## src/rtl/instr_fetch_unit_pkg.sv

```systemverilog
// Purpose : shared constants, fetch-entry type and PC helpers for the fetch path.
// Latency : n/a (types and pure functions only).
// Backpr. : n/a.
package instr_fetch_unit_pkg;

  localparam int ADDR_W      = 16;
  localparam int INSTR_W     = 16;
  localparam int MEM_BYTES   = 256;
  localparam int QUEUE_DEPTH = 2;

  localparam logic [ADDR_W-1:0] RESET_PC = 16'h0000;
  localparam logic [ADDR_W-1:0] PC_STEP  = 16'd2;

  // One bit wider than the address so the memory size itself is representable.
  localparam logic [ADDR_W:0] MEM_LIMIT = (ADDR_W+1)'(MEM_BYTES);

  // Entry handed from fetch to decode.
  typedef struct packed {
    logic [ADDR_W-1:0]  pc;
    logic [INSTR_W-1:0] instr;
  } fetch_entry_t;

  // Sequential PC, wrapping at the end of instruction memory.
  function automatic logic [ADDR_W-1:0] pc_advance(input logic [ADDR_W-1:0] pc);
    logic [ADDR_W:0] sum;
    sum = {1'b0, pc} + {1'b0, PC_STEP};
    if (sum >= MEM_LIMIT) sum = sum - MEM_LIMIT;
    return sum[ADDR_W-1:0];
  endfunction

  // A redirect target is unusable if it is odd or outside instruction memory.
  function automatic logic target_bad(input logic [ADDR_W-1:0] target);
    return target[0] || ({1'b0, target} >= MEM_LIMIT);
  endfunction

endpackage

```

## src/rtl/instr_fetch_unit_queue.sv

```systemverilog
// Purpose : 2-entry synchronous FIFO between fetch and decode (module fetch_queue).
// Latency : push visible at dout on the next edge; simultaneous push+pop legal at any occupancy.
// Backpr. : caller must not push when full without popping; flush empties it in one edge.
// Ports   : clock, reset (async high), push, pop, flush, din -> dout (head entry), count (0..2).
module fetch_queue
  import instr_fetch_unit_pkg::*;
(
  input  logic         clock,
  input  logic         reset,
  input  logic         push,
  input  logic         pop,
  input  logic         flush,
  input  fetch_entry_t din,
  output fetch_entry_t dout,
  output logic [1:0]   count
);

  fetch_entry_t entries [2];
  logic         head;
  logic         tail;
  logic         do_pop;
  logic         advance_head;

  assign do_pop = pop && (count != 2'd0);

  // head + count modulo 2; count==2 aliases back onto head, which is only
  // written when that same slot is being popped.
  assign tail = head ^ count[0];

  // Draining the last entry leaves head in place so dout keeps showing the
  // last delivered instruction while the queue is empty.
  assign advance_head = do_pop && !(count == 2'd1 && !push);

  always_ff @(posedge clock or posedge reset) begin
    if (reset) begin
      entries <= '{default: '0};
      head    <= 1'b0;
      count   <= 2'd0;
    end else if (flush) begin
      count <= 2'd0;
    end else begin
      if (push) entries[tail] <= din;
      if (advance_head) head <= ~head;
      count <= count + {1'b0, push} - {1'b0, do_pop};
    end
  end

  assign dout = entries[head];

endmodule

```

## src/rtl/instr_fetch_unit.sv

```systemverilog
// Purpose : instruction fetch requester; owns the PC, reads imem, queues {pc,instr} for decode.
// Latency : fetch in cycle N, dec_valid on edge N (1 cycle); redirect target at decode 2 edges after redirect.
// Backpr. : fetch stalls when the 2-entry queue is full and not draining; halt/fault stop fetch, queue drains.
// Ports   : clock, reset (async high); imem_en/imem_addr/imem_data (memory, data combinational);
//           redirect_valid/redirect_pc; halt; dec_valid/dec_ready/dec_instr/dec_pc; fetch_fault (sticky).
module instr_fetch_unit
  import instr_fetch_unit_pkg::*;
(
  input  logic               clock,
  input  logic               reset,
  output logic               imem_en,
  output logic [ADDR_W-1:0]  imem_addr,
  input  logic [INSTR_W-1:0] imem_data,
  input  logic               redirect_valid,
  input  logic [ADDR_W-1:0]  redirect_pc,
  input  logic               halt,
  output logic               dec_valid,
  input  logic               dec_ready,
  output logic [INSTR_W-1:0] dec_instr,
  output logic [ADDR_W-1:0]  dec_pc,
  output logic               fetch_fault
);

  logic [ADDR_W-1:0] pc;
  logic              fault_q;
  logic [1:0]        count;
  logic              handshake;
  logic              fetch;
  logic              redirect_take;
  fetch_entry_t      head;
  fetch_entry_t      new_entry;

  assign dec_valid = (count != 2'd0);
  assign handshake = dec_valid && dec_ready;

  // A slot is free if the queue is not full or its head leaves this cycle.
  assign fetch = !halt && !fault_q && !redirect_valid &&
                 ((count < 2'd2) || handshake);

  // Combinational fetch would otherwise be high while reset is held.
  assign imem_en   = fetch && !reset;
  assign imem_addr = pc;

  // Once faulted, further redirects are ignored until reset.
  assign redirect_take = redirect_valid && !fault_q;

  assign new_entry.pc    = pc;
  assign new_entry.instr = imem_data;

  always_ff @(posedge clock or posedge reset) begin
    if (reset) begin
      pc      <= RESET_PC;
      fault_q <= 1'b0;
    end else if (redirect_take) begin
      // A bad target faults and leaves the PC where it was.
      if (target_bad(redirect_pc)) fault_q <= 1'b1;
      else                         pc      <= redirect_pc;
    end else if (fetch) begin
      pc <= pc_advance(pc);
    end
  end

  fetch_queue u_queue (
    .clock (clock),
    .reset (reset),
    .push  (fetch),
    .pop   (handshake),
    .flush (redirect_take),
    .din   (new_entry),
    .dout  (head),
    .count (count)
  );

  assign dec_instr   = head.instr;
  assign dec_pc      = head.pc;
  assign fetch_fault = fault_q;

endmodule

```

## config.mk

```make
export PLATFORM = ihp-sg13g2
export DESIGN_NAME = instr_fetch_unit
export DESIGN_NICKNAME = d
export VERILOG_FILES = /design/src/rtl/instr_fetch_unit_pkg.sv /design/src/rtl/instr_fetch_unit_queue.sv /design/src/rtl/instr_fetch_unit.sv
export SDC_FILE = /design/constraint.sdc
export NUM_CORES = 1
export LEC_CHECK = 0
export BUFFER_PORTS_ARGS = -buffer_cell sg13g2_buf_2
export CAP_MARGIN = 20
export CORE_ASPECT_RATIO = 0.5
export CORE_MARGIN = 25
export CORE_UTILIZATION = 45
export DETAILED_ROUTE_END_ITERATION = 10
export GPL_TIMING_DRIVEN = 0
export PLACE_DENSITY = 0.68
export SLEW_MARGIN = 20
export SYNTH_ARGS = -nofsm -noshare
export SYNTH_HDL_FRONTEND = slang
export SYNTH_HIERARCHICAL = 1
export SYNTH_SLANG_ARGS = --single-unit
```

## constraint.sdc

```tcl
create_clock -name clock -period 2.7 [get_ports clock]
set_input_delay 0 -clock clock [delete_from_list [all_inputs] [get_ports clock]]
set_output_delay 0 -clock clock [all_outputs]
set_load 0.02 [all_outputs]
```

==> flow_summary.yaml, run 1 <==
routing:
  via_count: 3176
  ant_nets: 0
  avgViaCountPerCell: 6.20
  drt_iter0_markers: 147
  first_pass_iters: 4
  drc: 0
  routedWlPerCell_um: 31.0
  drt_wl_total_um: 15900
synthesis:
  synth.yosys.warnings: 4
  synthDistinctLibCells: 31
  synthesis.area_mm2: 0.00738
  ys_seq_elements: 84
  ys_seq_area_frac: 0.558
  syn_inst: 336
  syn_area_per_cell_um2: 22.0
  synth_fp_nets: 373
critical_path:
  cp.depth: 11
  worstPathArrival_ns: 2.23
  timing.rr.end: "u_queue/entries[17]"
  cp_cell_sequence: "nor2b_1 > or4_1 > inv_1 > buf_2 > buf_1 > nor2b_1 > nor2b_1 > buf_4 > buf_8 > buf_1 > mux2_1"
  cpMostUsedCell: "nor2b_1"
  r2r_slack_ns: 0.64
  critPathMaxStageDelay_ns: 0.23
  path_class: "register to register"
  critical_path.endpoint_type: "register"
  cp.required_ns: 2.87
  crit_family: "buffers and inverters"
  worstRegToRegCells: 11
  crit_buf_inv: 6
  cp_max_fo: 8
  r2r-start: "u_queue/count[1]"
  slowest_stage: "dfrbpq_1"
  start_kind: "register"
clock_tree:
  htreeDepth: 4
  cts_buffers: 17
  clk_pin_slew_ns: 0.03
  clkSinkCount: 84
  cts.path.max_buffers: 2
  post_cts.repair.setup_buffers: 0
  worstSkewPairLatency_ns: 0.30
  cts_tree: "done"
  cts-root-buf: "buf_8"
timing:
  worstMarginPinSlew_ns: 0.300
  finalSetupViolations: 0
  rsz0062_at_grt: "false"
  fin_ws_ns: 0.641
  slew-limit-headroom: 0.880
  hold_viol: 0
  final_max_slew_viol_count: 0
  setup-tns-final_ns: 0
  drv_fanout: 1
  post-route-period-util: 0.763
  finalCriticalPeriod_ns: 2.06
  max_clock_freq_mhz: 486
  clock-skew-final_ns: 0.0157
hold_path:
  min-delay-start: "redirect_pc[15]"
  worstHoldPathType: "input pin to register"
  min_to: "imem_addr[9]"
  whs_path_depth: 5
floorplanning:
  rows: 23
  fp.dieW_um: 231
  core_mm2: 0.0157
  taps: 0
  design.die.area_mm2: 0.0325
  initial_core_util: 0.470
  io_pins: 88
  die_height_um: 141
final_layout:
  nets: 539
  fin_util: 0.615
  syn2layout_area_growth_pct: 30.8
  drive_above_1_share: 0.230
  diodes: 0
  layout_common_cells: "mux2_1, buf_2, dfrbpq_1, buf_1, inv_1"
  final_common_cell: "mux2_1"
  final_cell_count_no_fill: 512
outcome:
  violations: "fanout limit"
  outcome: "complete, but fails checks"
global_route:
  antenna_found_initial: 0
  grt_max_degree: 17
  grt_usage: 0.0665
  globalRoute.totalOverflow: 0
  grt_pass1_vias: 3385
  grt_pass1_wl_um: 24600
place:
  dp.cells: 457
  dpl.hpwl_um: 12200
  io_buffer_count: 87
  place_worst_setup_slack_ns: 0.658
  gp_congestion: 0.493
run:
  max_cap_violations: 0
pwr:
  leakage_nw: 455
  vdd_drop_max_v: 0.00484
  p_per_area_mw_per_mm2: 342
final cells by class:
class,count,area [um^2]
clock buffer,17,749
timing repair buffer,147,1460
clock inverter,12,65.3
multi-input combinational,214,2910
fill,780,6040
inverter,20,114
sequential,84,4120
buffer,18,234
logic make-up after synthesis:
family | after synthesis | synth area share
muxes | 97 | 0.239
DFF | 84 | 0.558
and+or+nand+nor | 69 | 0.0898
AOI/OAI and AO/OA | 46 | 0.0627
buffers and inverters | 38 | 0.0472
xor gates and xnor gates | 2 | 0.00394
registers in the layout (all words and copies together), names as in the netlist:
signal / count
fetch_fault: 1
imem_addr: 16
u_queue/count: 2
u_queue/entries: 64
u_queue/head: 1
per-stage QoR:
step           cell area (um^2)  total power [mW]  hold slack [ns]
6_report                   9650              3.30           0.0769
5_1_grt                    9650              3.40           0.0653
4_1_cts                    9650              3.32           0.0659
3_5_place_dp               8410              1.98            0.199
3_3_place_gp               8170              1.97            0.191
2_1_floorplan              7380              1.89           0.0585
worst max-delay path by stage:
stage                startpoint             endpoint  slack [ns]
2_1_floorplan       fetch_fault  u_queue/entries[17]        1.23
3_3_place_gp              reset  u_queue/entries[55]        0.77
3_5_place_dp   u_queue/count[1]  u_queue/entries[25]        0.66
4_1_cts        u_queue/count[1]  u_queue/entries[17]        0.63
5_1_grt        u_queue/count[1]  u_queue/entries[17]        0.49
6_report       u_queue/count[1]  u_queue/entries[17]        0.64
metal layers:
metal / GRT usage / vias up / wire, um
Metal2: 0.177 / 1475 / 8990
Metal5: 0 / - / 0
Metal4: 0.00109 / 0 / 487
Metal3: 0.0980 / 80 / 6400
Metal1: - / 1621 / -
worst register-to-register path: stages, from the launching register on:
cell,delay (ns)
dfrbpq_1,0.23
nor2b_1,0.11
or4_1,0.19
inv_1,0.12
buf_2,0.11
buf_1,0.15
nor2b_1,0.21
nor2b_1,0.14
buf_4,0.13
buf_8,0.09
buf_1,0.24
mux2_1,0.22
where the power goes:
group / switching, mW / internal [mW]
sequential: 0.0298 / 1.73
clock: 0.415 / 0.900
combinational: 0.110 / 0.111
cells in the mapped netlist, drive strengths merged:
library cell	count	area share
a21o	5	0.0086
a21oi	9	0.011
a221oi	2	0.0039
a22oi	9	0.013
and2	3	0.0037
and3	2	0.0034
and4	3	0.0059
buf	18	0.032
dfrbpq	84	0.56
inv	20	0.015
mux2	97	0.24
nand2	8	0.0084
nand2b	8	0.011
nand3	11	0.014
nand4	7	0.010
nor2	10	0.0098
nor2b	3	0.0037
nor3	7	0.0086
nor4	4	0.0074
o21ai	21	0.026
or2	2	0.0025
or4	1	0.0020
xnor2	1	0.0020
xor2	1	0.0020
repair_timing:
item,CTS,global route
hold endpoints to repair,42,0
hold buffers,26,0
gates resized for setup,0,0
Note: power is estimated with default switching activity, not from simulation.
==> inputs of run 2 (changes only) <==
- ABC_AREA: unset -> 1
- PLACE_DENSITY: 0.68 -> 0.71
- clock period: 2.7 -> 1.7 ns (I/O delays scaled with it)
==> flow_summary.yaml, run 2 <==
hold_path:
  worstHoldPathType: "input pin to async pin"
synthesis:
  synthDistinctLibCells: 25
  ys_seq_elements: 84
  ys.flop_type: "dfrbpq_1"
  synth.yosys.warnings: 4
  syn_area_per_cell_um2: 16.3
  yosys-top-cells-area: "dfrbpq_1, nand2_1, o21ai_1"
  synthesis.area_mm2: 0.00770
  synthTopCellsByCount: "nand2_1, dfrbpq_1, o21ai_1, inv_1, mux2_1"
  synth.most_common_cell: "nand2_1"
  yosysTopAreaCell: "dfrbpq_1"
  synth_fp_nets: 508
  syn_inst: 471
  ys_seq_area_frac: 0.535
  netlist.area_leader.share: 0.535
clock_tree:
  cts_tree: "done"
  cts_buffers: 17
  clkSinkCount: 84
  cts.path.max_buffers: 2
  worstSkewPairLatency_ns: 0.29
  clk_pin_slew_ns: 0.03
  htreeDepth: 4
  cts-root-buf: "buf_8"
outcome:
  outcome: "complete, but fails checks"
  violations: "fanout limit, setup timing"
critical_path:
  cp.depth: 14
  r2r-start: "imem_addr[1]"
  path_class: "register to register"
  worstPathArrival_ns: 1.87
  critPathMaxStageDelay_ns: 0.19
  slowest_stage: "dfrbpq_2"
  crit_family: "simple AND/OR/NAND/NOR gates"
  worstRegToRegCells: 14
  critical_path.endpoint_type: "register"
  crit_buf_inv: 3
  cp_cell_sequence: "nand2_2 > nor3_2 > nand3_1 > buf_2 > nor3_2 > nand4_1 > buf_4 > nor3_2 > xnor2_1 > inv_1 > nor2_2 > nand2_1 > nand3_1 > a21oi_2"
  start_kind: "register"
  r2r_slack_ns: -0.003
  cp_max_fo: 5
  timing.rr.end: "imem_addr[15]"
  cpMostUsedCell: "nor3_2"
  cp.required_ns: 1.87
timing:
  final_max_slew_viol_count: 0
  worstMarginPinSlew_ns: 0.255
  finalSetupViolations: 2
  setup-tns-final_ns: -0.00411
  fin_ws_ns: -0.00326
  rsz0062_at_grt: "true"
  hold_viol: 0
  finalCriticalPeriod_ns: 1.70
  slew-limit-headroom: 0.898
  post-route-period-util: 1.00
  clock-skew-final_ns: 0.00341
  drv_fanout: 1
  max_clock_freq_mhz: 587
  whs_ns: 0.0274
floorplanning:
  initial_core_util: 0.460
  io_pins: 88
  core_mm2: 0.0167
  rows: 24
  design.die.area_mm2: 0.0335
  die_height_um: 142
  fp.dieW_um: 235
  taps: 0
routing:
  avgViaCountPerCell: 5.58
  ant_nets: 0
  routedWlPerCell_um: 24.7
  drt_wl_total_um: 16300
  drt_iter0_markers: 183
  via_count: 3699
  drc: 0
  first_pass_iters: 4
final_layout:
  final_area_mm2: 0.0102
  layout_common_cells: "nand2_1, buf_2, dfrbpq_1, inv_1, o21ai_1"
  diodes: 0
  nFillCells: 874
  top_register: "u_queue/entries"
  drive_above_1_share: 0.225
  final_common_cell: "nand2_1"
  largest_reg_flops: 64
  syn2layout_area_growth_pct: 31.9
  nets: 690
global_route:
  grt_usage: 0.0659
  globalRoute.totalOverflow: 0
  grt_pass1_vias: 3786
  grt_pass1_wl_um: 25200
  grt_max_degree: 17
  antenna_found_initial: 0
place:
  place_worst_setup_slack_ns: -0.0996
  dpl.hpwl_um: 12500
  gp_congestion: 0.492
  dpl_cell_area_mm2: 0.00873
  io_buffer_count: 87
pwr:
  leakage_nw: 482
  p_per_area_mw_per_mm2: 543
  power_mw: 5.52
  vdd_drop_max_v: 0.0105
run:
  max_cap_violations: 0
[run 2: cells by family (layout without fill, tap and decap cells)]
| group | count (synthesis) | in the layout | synth area share |
|---|---|---|---|
| simple gates | 159 | 159 | 0.163 |
| compound gates | 98 | 98 | 0.118 |
| buf+inv | 89 | 281 | 0.0917 |
| flops | 84 | 84 | 0.535 |
| mux | 32 | 32 | 0.0754 |
| xor+xnor | 9 | 9 | 0.0170 |
[run 2: what timing repair did]
action / CTS / global route
endpoints found under the setup margin: 64 / 65
gates resized for setup: 5 / 13
hold endpoints to repair: 41 / 0
gates cloned: 0 / 0
setup buffers: 6 / 10
hold buffers: 27 / 0
pin swaps: 0 / 10
[run 2: worst max-delay path by stage]
stage	startpoint	end
3_3_place_gp	reset	u_queue/entries[43]
4_1_cts	imem_addr[4]	imem_addr[15]
5_1_grt	imem_addr[1]	imem_addr[15]
3_5_place_dp	imem_addr[2]	imem_addr[15]
2_1_floorplan	imem_addr[2]	imem_addr[15]
6_report	imem_addr[1]	imem_addr[15]
[run 2: metal layers]
metal   track usage  up-vias  wire length, um
Metal2        0.179     1679             9500
Metal5            0        -                2
Metal1            -     1958                -
Metal3       0.0951       60             6540
Metal4            0        2              297
[run 2: metrics by stage]
stage | std cells | utilization
after floorplan | 471 | -
after global placement | 558 | 0.508
after detailed placement | 591 | 0.522
after CTS | 653 | 0.601
after global routing | 663 | 0.607
final | 663 | 0.607
[run 2: power by group]
group | total (mW) | switching (mW) | internal [mW]
combinational | 0.685 | 0.316 | 0.368
sequential | 2.77 | 0.0414 | 2.73
clock | 2.06 | 0.631 | 1.43
[run 2: final cells by class]
cell class                 instances  area [um^2]  area share
timing repair buffer             163         1610       0.158
clock inverter                    12         65.3     0.00643
multi-input combinational        298         2900       0.286
sequential                        84         4120       0.406
clock buffer                      17          749      0.0738
inverter                          68          374      0.0368
buffer                            21          334      0.0329
